--- config.mk ---
export PLATFORM = ihp-sg13g2
export DESIGN_NAME = csr_access_unit
export DESIGN_NICKNAME = d
export VERILOG_FILES = /design/src/rtl/csr_pkg.sv /design/src/rtl/csr_alu.sv /design/src/rtl/csr_access_unit.sv
export SDC_FILE = /design/constraint.sdc
export NUM_CORES = 1
export LEC_CHECK = 0
export ABC_AREA = 1
export BUFFER_PORTS_ARGS = -buffer_cell sg13g2_buf_4
export CAP_MARGIN = 20
export CORE_MARGIN = 24
export CORE_UTILIZATION = 47
export DETAILED_ROUTE_END_ITERATION = 6
export PLACE_DENSITY = 0.77
export SLEW_MARGIN = 20
export SYNTH_ARGS = -nofsm -noshare
export SYNTH_HDL_FRONTEND = slang
export SYNTH_HIERARCHICAL = 1
export SYNTH_SLANG_ARGS = --single-unit
--- constraint.sdc ---
create_clock -name clk -period 0.8 [get_ports clk]
set_input_delay 0.16 -clock clk [delete_from_list [all_inputs] [get_ports clk]]
set_output_delay 0.16 -clock clk [all_outputs]
set_load 0.005 [all_outputs]
--- src/rtl/csr_pkg.sv ---
// Shared definitions for the CSR access unit: widths, Zicsr funct3 codes,
// FSM state encoding and small decode helpers.
package csr_pkg;

    localparam int XLEN   = 32;
    localparam int CSR_AW = 12;

    // Zicsr funct3 encodings; 000 and 100 are not CSR instructions.
    typedef enum logic [2:0] {
        CSR_ILL0 = 3'b000,
        CSR_RW   = 3'b001,
        CSR_RS   = 3'b010,
        CSR_RC   = 3'b011,
        CSR_ILL4 = 3'b100,
        CSR_RWI  = 3'b101,
        CSR_RSI  = 3'b110,
        CSR_RCI  = 3'b111
    } csr_funct3_e;

    // Operation kind shared by register and immediate forms (funct3[1:0]).
    localparam logic [1:0] OP_RW = 2'b01;
    localparam logic [1:0] OP_RS = 2'b10;
    localparam logic [1:0] OP_RC = 2'b11;

    typedef enum logic [2:0] {
        ST_IDLE  = 3'd0,
        ST_READ  = 3'd1,
        ST_WAIT  = 3'd2,
        ST_WRITE = 3'd3,
        ST_DONE  = 3'd4
    } csr_state_e;

    // Immediate forms take their operand from the rs1 field (zimm).
    function automatic logic is_imm(input logic [2:0] f3);
        return f3[2];
    endfunction

    // funct3 000 / 100 carry no CSR operation.
    function automatic logic is_illegal(input logic [2:0] f3);
        return (f3[1:0] == 2'b00);
    endfunction

endpackage

--- src/rtl/csr_alu.sv ---
// New-value computation for a CSR read-modify-write: write, set bits or
// clear bits, selected by the operation kind.
module csr_alu #(
    parameter int XLEN = 32
) (
    input  logic [1:0]      i_op,
    input  logic [XLEN-1:0] i_old,
    input  logic [XLEN-1:0] i_operand,
    output logic [XLEN-1:0] o_new
);
    import csr_pkg::*;

    // Select the value to be written back to the CSR.
    always_comb begin
        // NOTE: assigning a default first guarantees every path drives o_new,
        // so no latch is inferred for the unused operation code.
        o_new = '0;
        case (i_op)
            OP_RW:   o_new = i_operand;
            OP_RS:   o_new = i_old | i_operand;
            OP_RC:   o_new = i_old & ~i_operand;
            default: o_new = '0;
        endcase
    end

endmodule

--- src/rtl/csr_access_unit.sv ---
// Initiator side of the CSR port: runs one Zicsr instruction as a
// read / wait / write sequence against the CSR file and returns the old
// CSR value for rd with a one-cycle done pulse.
module csr_access_unit #(
    parameter int XLEN   = csr_pkg::XLEN,
    parameter int CSR_AW = csr_pkg::CSR_AW
) (
    input  logic              clk,
    input  logic              rst_n,
    input  logic              start,
    input  logic [2:0]        funct3,
    input  logic [CSR_AW-1:0] csr_addr,
    input  logic [4:0]        rs1_idx,
    input  logic [XLEN-1:0]   rs1_val,
    input  logic [4:0]        rd_idx,
    input  logic              kill,
    output logic              csr_en,
    output logic              csr_read_en,
    output logic              csr_write_en,
    output logic [CSR_AW-1:0] csr_rsd,
    output logic [XLEN-1:0]   csr_wdata,
    input  logic [XLEN-1:0]   csr_rdata,
    output logic              busy,
    output logic              done,
    output logic              illegal,
    output logic              rd_we,
    output logic [4:0]        rd_idx_q,
    output logic [XLEN-1:0]   rd_data
);
    import csr_pkg::*;

    csr_state_e        r_state;
    csr_state_e        w_next;

    logic [1:0]        r_op;
    logic [CSR_AW-1:0] r_addr;
    logic [4:0]        r_rd_idx;
    logic [XLEN-1:0]   r_operand;
    logic [XLEN-1:0]   r_old;
    logic              r_illegal;
    logic              r_do_write;

    logic              w_accept;
    logic              w_illegal;
    logic              w_is_rw;
    logic              w_skip_read;
    logic              w_skip_write;
    logic [XLEN-1:0]   w_operand;
    logic [XLEN-1:0]   w_new;

    // Decode of the incoming request; only meaningful when it is accepted.
    assign w_accept     = (r_state == ST_IDLE) && start && !kill;
    assign w_illegal    = is_illegal(funct3);
    assign w_is_rw      = (funct3[1:0] == OP_RW);
    assign w_skip_read  = w_is_rw && (rd_idx == 5'd0);
    assign w_skip_write = !w_is_rw && (rs1_idx == 5'd0);
    assign w_operand    = is_imm(funct3) ? {{(XLEN-5){1'b0}}, rs1_idx} : rs1_val;

    csr_alu #(
        .XLEN(XLEN)
    ) u_alu (
        .i_op     (r_op),
        .i_old    (r_old),
        .i_operand(r_operand),
        .o_new    (w_new)
    );

    // State register.
    always_ff @(posedge clk or negedge rst_n) begin
        if (!rst_n) begin
            r_state <= ST_IDLE;
        end else begin
            // NOTE: sequential state uses non-blocking assignments so every
            // register samples pre-edge values regardless of statement order.
            r_state <= w_next;
        end
    end

    // Next-state logic: sequence chosen at start, kill aborts to IDLE.
    always_comb begin
        w_next = r_state;
        case (r_state)
            ST_IDLE: begin
                if (w_accept) begin
                    if (w_illegal)        w_next = ST_DONE;
                    else if (w_skip_read) w_next = ST_WRITE;
                    else                  w_next = ST_READ;
                end
            end
            ST_READ:  w_next = ST_WAIT;
            ST_WAIT:  w_next = r_do_write ? ST_WRITE : ST_DONE;
            ST_WRITE: w_next = ST_DONE;
            ST_DONE:  w_next = ST_IDLE;
            default:  w_next = ST_IDLE;
        endcase
        if (kill && (r_state != ST_IDLE)) begin
            w_next = ST_IDLE;
        end
    end

    // Latch request fields at acceptance; capture the old CSR value in WAIT.
    always_ff @(posedge clk or negedge rst_n) begin
        if (!rst_n) begin
            // NOTE: these are plain registers, not a memory array, so all of
            // them are reset to give defined outputs straight out of reset.
            r_op       <= '0;
            r_addr     <= '0;
            r_rd_idx   <= '0;
            r_operand  <= '0;
            r_old      <= '0;
            r_illegal  <= 1'b0;
            r_do_write <= 1'b0;
        end else if (w_accept) begin
            r_op       <= funct3[1:0];
            r_addr     <= csr_addr;
            r_rd_idx   <= rd_idx;
            r_operand  <= w_operand;
            r_old      <= '0;
            r_illegal  <= w_illegal;
            r_do_write <= !w_skip_write;
        end else if (r_state == ST_WAIT) begin
            r_old      <= csr_rdata;
        end
    end

    // Moore outputs decoded from state and latched fields only.
    always_comb begin
        csr_en       = 1'b0;
        csr_read_en  = 1'b0;
        csr_write_en = 1'b0;
        csr_rsd      = '0;
        csr_wdata    = '0;
        done         = 1'b0;
        illegal      = 1'b0;
        rd_we        = 1'b0;
        rd_idx_q     = '0;
        rd_data      = '0;
        case (r_state)
            ST_READ: begin
                csr_en      = 1'b1;
                csr_read_en = 1'b1;
                csr_rsd     = r_addr;
            end
            ST_WRITE: begin
                csr_en       = 1'b1;
                csr_write_en = 1'b1;
                csr_rsd      = r_addr;
                csr_wdata    = w_new;
            end
            ST_DONE: begin
                done     = 1'b1;
                illegal  = r_illegal;
                rd_we    = (r_rd_idx != 5'd0) && !r_illegal;
                rd_idx_q = r_rd_idx;
                rd_data  = r_old;
            end
            default: ;
        endcase
    end

    assign busy = (r_state != ST_IDLE);

endmodule

=== Word level (Yosys, flattened, before mapping) ===
Index checks and enable logic that the tools add are counted.

* Register bits: 88
* Input port bits: 93
* Output and inout bits: 88
* Word-level logic and storage cells: 58

* Equal/unequal tests: 9
* Mux-type cells: 20
* Bitwise gates (word level): 3
* Reduce and logical (&&, ||, !) cells: 18

{| class="wikitable"
|+ Operator list
! cell !! count
|-
| $mux 32 || 5
|-
| $pmux 32 s3 || 1
|-
| $and 32x32->32 || 1
|-
| $not 32->32 || 1
|-
| $or 32x32->32 || 1
|-
| $mux 12 || 1
|-
| $mux 3 || 4
|-
| $pmux 3 s4 || 1
|-
| $logic_not 5->1 || 2
|-
| $eq 3x2->1 const B || 2
|-
| $logic_and 1x1->1 || 6
|-
| $mux 1 || 6
|-
| $mux 5 || 1
|-
| $reduce_bool 5->1 || 1
|-
| $eq 2x1->1 const B || 2
|-
| $eq 2x2->1 const B || 2
|-
| $logic_not 1->1 || 4
|-
| $eq 3x1->1 const B || 1
|-
| $eq 3x3->1 const B || 1
|-
| $logic_not 3->1 || 1
|-
| $ne 3x2->1 const B || 1
|-
| $reduce_bool 3->1 || 1
|-
| $logic_not 2->1 || 1
|-
| $mux 2 || 1
|-
| other kinds (2) || 2
|}

=== Depth between registers and ports, before layout ===
Gate-level depths: netlist of the first run.

* Word-level depth: 7
* Mapped depth: 8
* Gate-level depth less buffers: 6

=== By module ===
Netlist of the first run, hierarchy kept.

{| class="wikitable"
|+ Modules (own cells, without submodules)
! module !! instances !! cells an instance !! area an instance (um2) !! sequential area each (um2)
|-
| csr_access_unit || 1 || 510 || 7972.5 || 4311.0
|-
| csr_alu || 1 || 110 || 1159.4 || 0.0
|}

=== Least setup slack after synthesis of the first run ===
Ideal clock, no wire load.

* Path kind: reg2reg
* From: register r_state[2]
* To: register r_rd_idx[1]
* Setup time: 0.121 ns
* Data arrival time: 0.731 ns
* Required time: 0.679 ns
* Path slack: -0.051 ns
* Stages on the path, launching flop included: 8
* Buffers on the path: 3
* Period minus slack after synthesis: 0.851 ns
* Path through: dfrbpq_1 -> nor2_2 -> nand2_2 -> nor2b_2 -> buf_8 -> buf_16 -> buf_16 -> a21oi_2

* Word-level cells in the longest chain between the ends: 3

{| class="wikitable"
|+ RTL lines
! what !! RTL line !! source
|-
| from (decl) || csr_access_unit.sv:32 || <nowiki>csr_state_e r_state;</nowiki>
|-
| from (signal assigned) || csr_access_unit.sv:75 || <nowiki>r_state <= w_next;</nowiki>
|-
| $logic_not 3->1 || csr_access_unit.sv:52 || <nowiki>assign w_accept = (r_state == ST_IDLE) && start && !kill;</nowiki>
|-
| $logic_and 1x1->1 (2 in series) || csr_access_unit.sv:52 ||
|-
| to (signal assigned) || csr_access_unit.sv:116 || <nowiki>r_rd_idx <= rd_idx;</nowiki>
|-
| to (decl) || csr_access_unit.sv:37 || <nowiki>logic [4:0] r_rd_idx;</nowiki>
|}

No other way between the ends.
A chain may end at the register's enable or synchronous reset.

=== Worst setup path after layout of the first run ===
* From: register r_op[1]
* To: output csr_wdata[29]

* Word-level cells in the longest chain between the ends: 3
* Elaborated cells on any way between the ends: 5
* Those cells by class: eq/ne (3); mux (2)

{| class="wikitable"
|+ RTL lines
! what !! RTL line !! source
|-
| from (decl) || csr_access_unit.sv:35 || <nowiki>logic [1:0] r_op;</nowiki>
|-
| from (signal assigned) || csr_access_unit.sv:114 || <nowiki>r_op <= funct3[1:0];</nowiki>
|-
| $eq 2x2->1 or $eq 2x1->1 (tied branches) || csr_alu.sv:18 || <nowiki>case (i_op)</nowiki>
|-
| $pmux 32 s3 (*) || csr_alu.sv:18 ||
|-
| via w_new[29] || csr_access_unit.sv:49 || <nowiki>logic [XLEN-1:0] w_new;</nowiki>
|-
| $mux 32 (*) || csr_access_unit.sv:138 || <nowiki>case (r_state)</nowiki>
|-
| to (decl) || csr_access_unit.sv:21 || <nowiki>output logic [XLEN-1:0] csr_wdata,</nowiki>
|}

The timed path passes the listed nets; every way through them passes the cells marked *.

==> results of run 1 <==
[logic make-up (layout without fill, tap and decap cells)]
kind of cell / after synthesis / count (layout) / synth area share (%)
buffers and inverters: 135 / 445 / 14.0
AO/OA/AOI/OAI: 94 / 94 / 9.76
flip-flops: 88 / 88 / 47.2
AND/OR/NAND/NOR: 303 / 303 / 29.1
[critical path: cells and delay by family, from the launching register on]
kind	cells	cell delay (ns)
AND/OR/NAND/NOR	4	0.40
buffers and inverters	3	0.27
flip-flops	1	0.22
[stage by stage]
step	power, mW	util (%)	std cells
floorplan	13.7	-	620
global placement	15.9	66.3	873
detailed placement	16.2	66.3	873
CTS	22.4	77.3	920
global route	25.4	84.3	930
finish	24.5	84.3	930
[layout by cell type (no fill, tap or decap), drive strengths merged]
cell type | Yosys | routed
dlygate4sd3 | 0 | 2
a21oi | 11 | 11
o21ai | 83 | 83
dfrbpq | 88 | 88
nor2 | 35 | 35
nand3 | 61 | 61
nand2b | 6 | 6
nor2b | 67 | 67
buf | 41 | 341
inv | 94 | 102
nand2 | 96 | 96
nor3 | 5 | 5
nand3b | 32 | 32
nor4 | 1 | 1
[power by group]
part           internal (mW)  switching [mW]
registers               8.86            1.11
logic                   6.32            3.78
clock network           3.02            1.44
total                   18.2            6.34
[layer usage]
| layer | part of all wire [%] | vias to the layer above | routed length [um] | track usage [%] |
|---|---|---|---|---|
| Metal5 | 0 | - | 0 | 0 |
| Metal2 | 55 | 2577 | 15700 | 24.5 |
| Metal1 | - | 2647 | - | - |
| Metal4 | 3.1 | 0 | 895 | 0 |
| Metal3 | 42 | 185 | 12100 | 15.0 |
[sequential cells by signal, summed over array words and instances, names as in the netlist]
name and cells:
r_old 32, r_operand 32, r_addr 12, r_rd_idx 5, r_state 3, r_op 2, r_do_write 1, r_illegal 1
[cell type report]
class / count / share of cell area, %
clock buffer: 17 / 4.69
clock inverter: 8 / 0.273
inverter: 94 / 3.66
multi-input combinational: 397 / 25.6
sequential: 88 / 27.0
timing repair buffer: 326 / 38.7
[final timing paths]
kind | start | end | slack (ns)
worst max register to register | r_state[2] | r_operand[14] | -0.43
worst max-delay path | r_op[1] | csr_wdata[29] | -0.53
min in group asynchronous | rst_n | r_addr[1] | 0.11
worst min-delay path | csr_addr[2] | r_addr[2] | 0.02
max in group asynchronous | rst_n | r_rd_idx[4] | 0.40
worst min register to register | r_do_write | r_do_write | 0.29
[cell usage after synthesis]
library cell,n
nand3b_1,32
o21ai_1,83
a21oi_2,7
buf_2,9
inv_4,1
nand2_2,3
buf_1,10
nor3_1,5
buf_16,5
nand3_1,61
dfrbpq_1,88
nor4_1,1
buf_8,14
nand2_1,93
nor2_1,32
inv_1,91
buf_4,3
nor2b_2,1
nor2_2,3
nor2b_1,66
nand2b_1,6
a21oi_1,4
inv_2,2
[timing repair]
action | 4_1_cts | 5_1_grt
pin swaps | 22 | 31
resized for setup | 173 | 157
hold buffers | 0 | 2
setup buffers | 29 | 16
setup endpoints to repair | 176 | 176
hold endpoints to repair | 0 | 2
==> impl_results.md, run 1 <==
- YS warnings: 4
- Slew margin rel.: 91.2%
- ANT cells: 0
- Die area: ~35000 um2
- # nets final: approximately 1000
- CP Launch Type: flop
- CP max stage cell: dfrbpq_2
- CTS Buffer Depth: 2
- Worst hold stages: 3
- Starting Density: 48.2%
- Syn avg cell area: 14.7 um2
- Share of cells above drive strength 1: 51.9%
- Final hold vios: 0
- DR vias: ~5400
- Die Height: 187 um
- Vias in the first global route: 5318
- Final critical-path setup slack: -0.533 ns
- Worst VDD drop: 0.0413 V
- N_taps: 0
- Syn Std Cell Area: 9130 um2
- Register area share after synthesis: 47.2%
- CP Class: flop to output port
- FF+latch count, synth: 88
- Total grt overflow: 0
- DRT Pass-1 Iters: 4
- Clock-pin slew on the worst setup and hold paths: 0.03 ns
- Worst Skew: ~0.0054 ns
- Synthesized Nets: 713
- RSZ-0062 raised after global routing: true
- DP Wirelength: 19.6 mm
- Final cycle utilization of the critical path: 167%
- Max-fanout violation count: 1
- Site row count: 36
- Iter 0 DRT Violations: approximately 400
- First-pass GRT wire length: 38.5 mm
- Crit-path max FO: 7
- CTS buffer count: 17
- Fill count: 596
- Layout area overhead: 75.0%
- Post-DP Area: approximately 13000 um2
- CTS sink count: 88
- Status: finished with violations
- Fin. max-slew vios: 0
- Post-route minimum period: around 1.3 ns
- Setup TNS: -64.60 ns
- Worst Reg-to-Reg Cells: 10
- Largest net degree at the start of global routing: 17
- Share of the synthesized area in the top cell type: 47.2%
- Multi-input gate area: 4090 um2
- Synth area leaders: dfrbpq_1, o21ai_1, nand2_1
- Reg area: 4320 um2
- CP Cell Sequence: inv_4, nand2_2, buf_2, nand3_1, nand2_1, nor2b_2, buf_4
- Failing checks: fanout limit, setup timing
- Gr usage total: 9.61%
- Wirelength per Cell: ~31 um
- Netlist cell types: 23
- Root buf cell: buf_8
- Endpoint arrival time on the critical path: 1.17 ns
- Req. time, crit path: 0.64 ns
- GP Congestion: 0.559
- Core area: 18900 um2
- ANT nets after route: 0
- PortBufs: 180
- Worst slew pin tran: around 0.22 ns
- Hold Crit Class: input pin to flop
- DIE WIDTH: 187 um
- Setup violators final: 176
- Critical Path End Type: output port
- Worst-Skew Late Latency: 0.30 ns
- Pwr/cell area: 1540 nW/um2
- Achievable Freq: 750 MHz
- Initial antenna violation count: 0
- TritonCTS clock tree: built
- Design area: 16000 um2
- Via density per instance: roughly 5.8
- Post-synth top area cell: dfrbpq_1
- Worst slack, placed: -0.321 ns
- # IOs: 181
- Max-Cap Viols: 0
- Worst hold slack: 0.0241 ns
- Residual DRC count: 0
- Gate Count Post-Synth: 620
- Drt total wl: 28.7 mm
- H-tree Lvls: 4
- CP max stage delay: 0.22 ns
- Leak Pwr: 410 nW
(Power assumes the default switching activity.)
==> run 2, diff against run 1 <==
--- a/config.mk
+++ b/config.mk
@@ -11,7 +11,7 @@
 export CORE_MARGIN = 24
 export CORE_UTILIZATION = 47
 export DETAILED_ROUTE_END_ITERATION = 6
-export PLACE_DENSITY = 0.77
+export PLACE_DENSITY_LB_ADDON = 0.25
 export SLEW_MARGIN = 20
 export SYNTH_ARGS = -nofsm -noshare
 export SYNTH_HDL_FRONTEND = slang
==> run 2 against run 1 <==
Against the previous run:
- the run still ends with fanout limit, setup timing unresolved
- first-iteration DRC count down 12%
- die area unchanged
- core utilization down 2.0 points
- hold slack worse by 0.0028 ns
- clock power about the same
- critical endpoint is now csr_wdata[2]
- largest cell class unchanged
==> impl_results.md, run 2 (synthesized netlist as in run 1, its figures left out) <==
- Metal3 routed WL: 11.4 mm (-6.0%)
- Endpoint arrival time on the critical path: 1.17 ns (about the same)
- Clk network pwr share: 18.6% (+0.4 points)
- PortBufs: 180 (unchanged)
- TritonCTS clock tree: built
- Post-route minimum period: 1.33 ns (-0.00137 ns)
- RSZ-0062 raised after global routing: true
- Setup violators final: 176 (unchanged)
- Drt total wl: 28.5 mm (-0.61%)
- Setup TNS: -60.37 ns (+4.23 ns)
- Core area: 18900 um2 (unchanged)
- ANT cells: 0 (unchanged)
- Flop pwr share: 41.5% (+0.9 points)
- Crit-path max FO: 8 (+1)
- Wirelength per Cell: 30.8 um (-0.29%)
- Worst slack, placed: -0.251 ns (+0.0696 ns)
- Final critical-path setup slack: -0.532 ns (+0.00137 ns)
- Hold buffer count at cts: 0 (unchanged)
- Fill count: 619 (+3.9%)
- DR vias: 5404 (-0.092%)
- Failing checks: fanout limit, setup timing
- Worst Reg-to-Reg Cells: 9 (-1)
- Total grt overflow: 0 (unchanged)
- Pwr/cell area: 1540 nW/um2 (+0.32%)
- Vias in the first global route: 5254 (-1.2%)
- CTS sink count: 88 (unchanged)
- Metal4 WL: 1.43 mm (+60%)
- # IOs: 181 (unchanged)
- Hold Path Sink: r_addr[4]
- Placed Cells: 870 (-0.34%)
- Residual DRC count: 0 (unchanged)
- Reg2reg start: r_state[0]
- Pint: 17.8 mW (-2.1%)
- Design Power: 24.0 mW (-2.1%)
- RR Endpoint: r_illegal
- Slew margin rel.: 90.2% (-1.1 points)
- Max-fanout violation count: 1 (unchanged)
- DP Wirelength: 19.5 mm (-0.21%)
- N_taps: 0 (unchanged)
- Worst Skew: 0.00358 ns (-0.00182 ns)
- Psw: 6.21 mW (-2.1%)
- Worst slew pin tran: 0.246 ns (+0.0263 ns)
- Iter 0 DRT Violations: 350 (-12%)
- Logic pwr share: 39.9% (-1.3 points)
- First-pass GRT wire length: 38.3 mm (-0.43%)
- Max-Cap Viols: 0 (unchanged)
- Via density per instance: 5.83 (+0.23%)
- Worst-Skew Late Latency: 0.29 ns (about the same)
- Leading cell type in the layout, fill and taps excluded: buf_4
- Worst reg-to-reg setup slack: -0.33 ns (+0.10 ns)
- Req. time, crit path: 0.64 ns (about the same)
- Die Height: 187 um (unchanged)
- Gr usage total: 9.57% (-0.038 points)
- DIE WIDTH: 187 um (unchanged)
- Fin. max-slew vios: 0 (unchanged)
- Achievable Freq: 751 MHz (+0.10%)
- Switching fraction of total power: 25.8% (about the same)
- GP Congestion: 0.593 (+6.2%)
- Top flop regs: r_old x32, r_operand x32, r_addr x12
- DRT Metal2 WL: 15.7 mm (+0.10%)
- CTS buffer count: 17 (unchanged)
- Site row count: 36 (unchanged)
- Root buf cell: buf_8
- Leak Pwr: 424 nW (+3.5%)
- Largest net degree at the start of global routing: 17 (unchanged)
- Layout area overhead: 70.7%
- Starting Density: 48.2% (unchanged)
- Status: finished with violations
- Die area: 35100 um2 (unchanged)
- Finished Layout Cells: 927 (-0.32%)
- Commonest cells after routing, fill and taps aside: buf_4, inv_1, o21ai_1, dfrbpq_1, buf_8
- Reg area: 4320 um2 (unchanged)
- CP Launch Type: flop
- DRT Pass-1 Iters: 4 (unchanged)
- Multi-input gate area: 4110 um2 (+0.49%)
- CTS Buffer Depth: 2 (unchanged)
- Share of cells above drive strength 1: 52.3% (+0.38 points)
- Worst hold stages: 3 (unchanged)
- Hold Startpoint: csr_addr[4]
- Initial antenna violation count: 0 (unchanged)
- Hold Crit Class: input pin to flop
- ANT nets after route: 0 (unchanged)
- H-tree Lvls: 4 (unchanged)
- Worst VDD drop: 0.0219 V (-47%)
- CP Class: flop to output port
- Critical Path End Type: output port
- Final hold vios: 0 (unchanged)
- Clock-pin slew on the worst setup and hold paths: 0.03 ns (about the same)
- # nets final: 1014 (-0.29%)
- Final cycle utilization of the critical path: 166% (-0.17 points)
- Worst hold slack: 0.0214 ns (-0.00277 ns)
## run 2: cell count changes in the layout (fill, tap and decap cells not counted), moves of 5 or more
cell / delta
buf_16: -11
buf_2: +6
nor2b_1: -5
nor2b_2: +5
## run 2: worst max-delay path by stage
stage	from	endpoint	slack, ns	cells past startpoint
after global placement	start	r_old[5]	-0.21	9
after floorplan	r_state[2]	r_rd_idx[1]	-0.04	7
final	r_op[1]	csr_wdata[2]	-0.53	7
after detailed placement	start	r_old[3]	-0.25	9
after global routing	r_op[1]	csr_wdata[9]	-0.63	7
after CTS	r_op[1]	csr_wdata[28]	-0.51	7
## run 2: timing repair
item / in CTS / in global routing
endpoints found under the setup margin: 175 / 176
setup buffers: 20 / 17
resized for setup: 184 / 128
pin swaps: 9 / 12
## run 2: worst max-delay path, stage by stage (launching register included)
cell	delay, ns
dfrbpq_2	0.23
inv_4	0.03
nand2_2	0.11
buf_8	0.12
nand3_1	0.10
nand2_1	0.06
nor2b_2	0.11
buf_4	0.10
## run 2: per-stage QoR
step / utilization, % / area, um2
5_1_grt: 82.3 / 15600
6_report: 82.3 / 15600
3_5_place_dp: 65.6 / 12400
4_1_cts: 76.4 / 14500
3_3_place_gp: 65.6 / 12400
2_1_floorplan: - / 9140
## run 2: power by group through the flow
stage                     Sequential, mW  Combinational (mW)  Clock (mW)
final                               9.96                9.59        4.47
after global routing                10.1                10.2        4.67
after CTS                           9.81                7.89        4.45
after detailed placement            9.81                6.03           0
after global placement              9.76                5.82           0
after floorplan                     9.46                4.22           0
## run 2: per-layer routing
layer   vias to the layer above  track usage, %  share of wire [%]
Metal1                     2646               -                  -
Metal2                     2556            25.3                 55
Metal3                      202            14.2                 40
Metal4                        0          0.0870                5.0
Metal5                        -               0                  0
## run 2: layout make-up
| class | instances | share of cell area, % |
|---|---|---|
| clock inverters | 8 | 0.279 |
| inverters | 94 | 3.81 |
| flip-flops and latches | 88 | 27.7 |
| clock buffers | 17 | 4.81 |
| multi-input cells | 397 | 26.4 |
| repair buffers | 323 | 37.0 |
==> run 3, diff against run 2 <==
--- a/config.mk
+++ b/config.mk
@@ -9,9 +9,10 @@
 export BUFFER_PORTS_ARGS = -buffer_cell sg13g2_buf_4
 export CAP_MARGIN = 20
 export CORE_MARGIN = 24
-export CORE_UTILIZATION = 47
+export CORE_UTILIZATION = 50
 export DETAILED_ROUTE_END_ITERATION = 6
 export PLACE_DENSITY_LB_ADDON = 0.25
+export RECOVER_POWER = 25
 export SLEW_MARGIN = 20
 export SYNTH_ARGS = -nofsm -noshare
 export SYNTH_HDL_FRONTEND = slang
==> constraint.sdc (replaced) <==
create_clock -name clk -period 1.6 [get_ports clk]
set_input_delay 0.32 -clock clk [delete_from_list [all_inputs] [get_ports clk]]
set_output_delay 0.32 -clock clk [all_outputs]
set_load 0.005 [all_outputs]
==> run 3 against run 2 <==
Against the previous run:
- the flow finishes with violations (fanout limit)
- wire length decreased by 21%
- via count decreased by 13%
- cell count decreased by 6.0%
- design area decreased by 21%
- non-clock buffer count decreased by 56
- critical path depth decreased by 1
- clock power decreased by 70%
- first-iteration DRC count decreased by 33%
- die area decreased by 4.5%
- global-route usage decreased by 0.51 points
- largest cell class is now registers
==> impl_results.md, run 3 (synthesized netlist as in run 1, its figures left out) <==
- Status: finished with violations
- Failing checks: fanout limit
- RSZ-0062 raised after global routing: true
- CP max stage delay: 0.19 ns (-0.04 ns)
- Layout area overhead: 34.9%
- Reg2reg start: r_state[2]
- Total grt overflow: 0 (unchanged)
- Multi-input gate area: 3590 um2 (-13%)
- Worst hold slack: 0.154 ns (+0.133 ns)
- PortBufs: 180 (unchanged)
- Worst Setup SP: r_state[0]
- Crit-path max FO: 8 (unchanged)
- DIE WIDTH: 183 um (-2.3%)
- CP most frequent cell: inv_1
- Design Power: 9.06 mW (-62%)
- Slew margin rel.: 90.5% (+0.36 points)
- TritonCTS clock tree: built
- Clock-pin slew on the worst setup and hold paths: 0.03 ns (about the same)
- DP Wirelength: 18.9 mm (-3.4%)
- CP Cell Sequence: inv_1, nor2_2, inv_1, buf_2, nor2_1, buf_4
- Metal4 WL: 826 um (-42%)
- ANT nets after route: 0 (unchanged)
- Worst-Skew Late Latency: 0.33 ns (+0.04 ns)
- Req. time, crit path: 1.28 ns (+0.64 ns)
- Hold buffer count at cts: 0 (unchanged)
- Worst VDD drop: 0.0133 V (-39%)
- CP Launch Type: flop
- CP delay by family, top: buffers and inverters
- Max-Cap Viols: 0 (unchanged)
- Leak Pwr: 445 nW (+4.8%)
- Reg area: 4320 um2 (about the same)
- Design area: 12300 um2 (-21%)
- Layout Utilization: 69.0% (-13 points)
- Commonest cells after routing, fill and taps aside: buf_4, inv_1, nand2_1
- Die area: 33500 um2 (-4.5%)
- Leading cell type in the layout, fill and taps excluded: buf_4
- First-pass GRT wire length: 34.2 mm (-11%)
- Setup violators final: 0 (-100%)
- Placed Cells: 837 (-3.8%)
- H-tree Lvls: 4 (unchanged)
- Largest net degree at the start of global routing: 17 (unchanged)
- Site row count: 35 (-2.8%)
- Finished Layout Cells: 871 (-6.0%)
- CTS Buffer Depth: 2 (unchanged)
- Share of cells above drive strength 1: 30.1% (-22 points)
- Worst Skew: 0.00342 ns (-0.000161 ns)
- ANT cells: 0 (unchanged)
- Initial antenna violation count: 0 (unchanged)
- Wirelength per Cell: 25.8 um (-16%)
- Gr usage total: 9.07% (-0.51 points)
- Final cycle utilization of the critical path: 92.8%
- GP Congestion: 0.573 (-3.5%)
- Pwr/cell area: 735 nW/um2 (-52%)
- Post-DP Area: 11600 um2 (-6.5%)
- Endpoint arrival time on the critical path: 1.16 ns (about the same)
- Hold Crit Class: input pin to flop
- # nets final: 958 (-5.5%)
- Worst slew pin tran: 0.237 ns (-0.00900 ns)
- Drt total wl: 22.5 mm (-21%)
- DRT Metal2 WL: 12.1 mm (-23%)
- N_taps: 0 (unchanged)
- Hold Startpoint: csr_addr[8]
- DRT Pass-1 Iters: 4 (unchanged)
- Iter 0 DRT Violations: 236 (-33%)
- Post-route minimum period: 1.48 ns
- Via density per instance: 5.42 (-7.1%)
- Fin. max-slew vios: 0 (unchanged)
- DR vias: 4717 (-13%)
- CP Class: flop to output port
- Top flop regs: r_old x32, r_operand x32, r_addr x12
- CTS sink count: 88 (unchanged)
- Final hold vios: 0 (unchanged)
- Max-fanout violation count: 1 (unchanged)
- # IOs: 181 (unchanged)
- Fill count: 872 (+41%)
- CP max stage cell: dfrbpq_2
- Die Height: 183 um (-2.3%)
- Achievable Freq: 674 MHz
- Root buf cell: buf_4
- Max Used Layer: Metal4
- Starting Density: 51.2% (+3.0 points)
- CTS buffer count: 17 (unchanged)
- Residual DRC count: 0 (unchanged)
- Bufs and invs on worst path: 4 (+1)
- Core area: 17800 um2 (-5.8%)
- Critical Path End Type: output port
- Vias in the first global route: 4870 (-7.3%)
- Metal3 routed WL: 9.53 mm (-16%)
[run 3: changes by cell type in the layout (fill, tap and decap cells not counted), sizes merged]
cell,delta
buf,-56
[run 3: worst paths after layout]
check	to	slack, ns	cells after the start
min reg2reg	r_addr[2]	0.30	2
max	csr_rsd[7]	0.12	6
min in group asynchronous	r_operand[1]	0.31	1
max reg2reg	r_operand[24]	0.42	7
min	r_addr[8]	0.15	3
max in group asynchronous	r_old[19]	0.74	3
[run 3: stage by stage]
stage | worst slack (ns) | setup TNS, ns
global route | -0.0255 | -0.223
detailed placement | 0.237 | 0
finish | 0.116 | 0
floorplan | 0.631 | 0
CTS | -0.0118 | -0.0214
global placement | 0.287 | 0
[run 3: routing by layer]
| metal | track usage (%) | up-vias |
|---|---|---|
| Metal1 | - | 2526 |
| Metal2 | 24.0 | 2106 |
| Metal3 | 13.5 | 85 |
| Metal4 | 0 | 0 |
| Metal5 | 0 | - |
[run 3: cell type report]
cell class              instances  share of cell area [%]
clock buffers                  17                    3.18
clock inverters                 8                   0.353
inverters                      94                    4.23
multi-input cells             397                    29.1
flip-flops and latches         88                    35.1
repair buffers                267                    28.1
[run 3: power breakdown]
part | internal [mW] | switching, mW | total [mW]
Combinational | 1.59 | 1.26 | 2.85
Sequential | 4.42 | 0.460 | 4.88
Clock | 0.768 | 0.564 | 1.33
[run 3: worst min-delay path, delay by kind of cell]
kind | cells | cell delay, ns
buffers and inverters | 1 | 0.06
and+or+nand+nor | 1 | 0.04
AOI/OAI and AO/OA | 1 | 0.04
[run 3: timing repair]
item,4_1_cts,5_1_grt
pin swaps,1,2
setup buffers,1,8
cloned,0,0
gates resized for setup,17,40
endpoints found under the setup margin,39,66
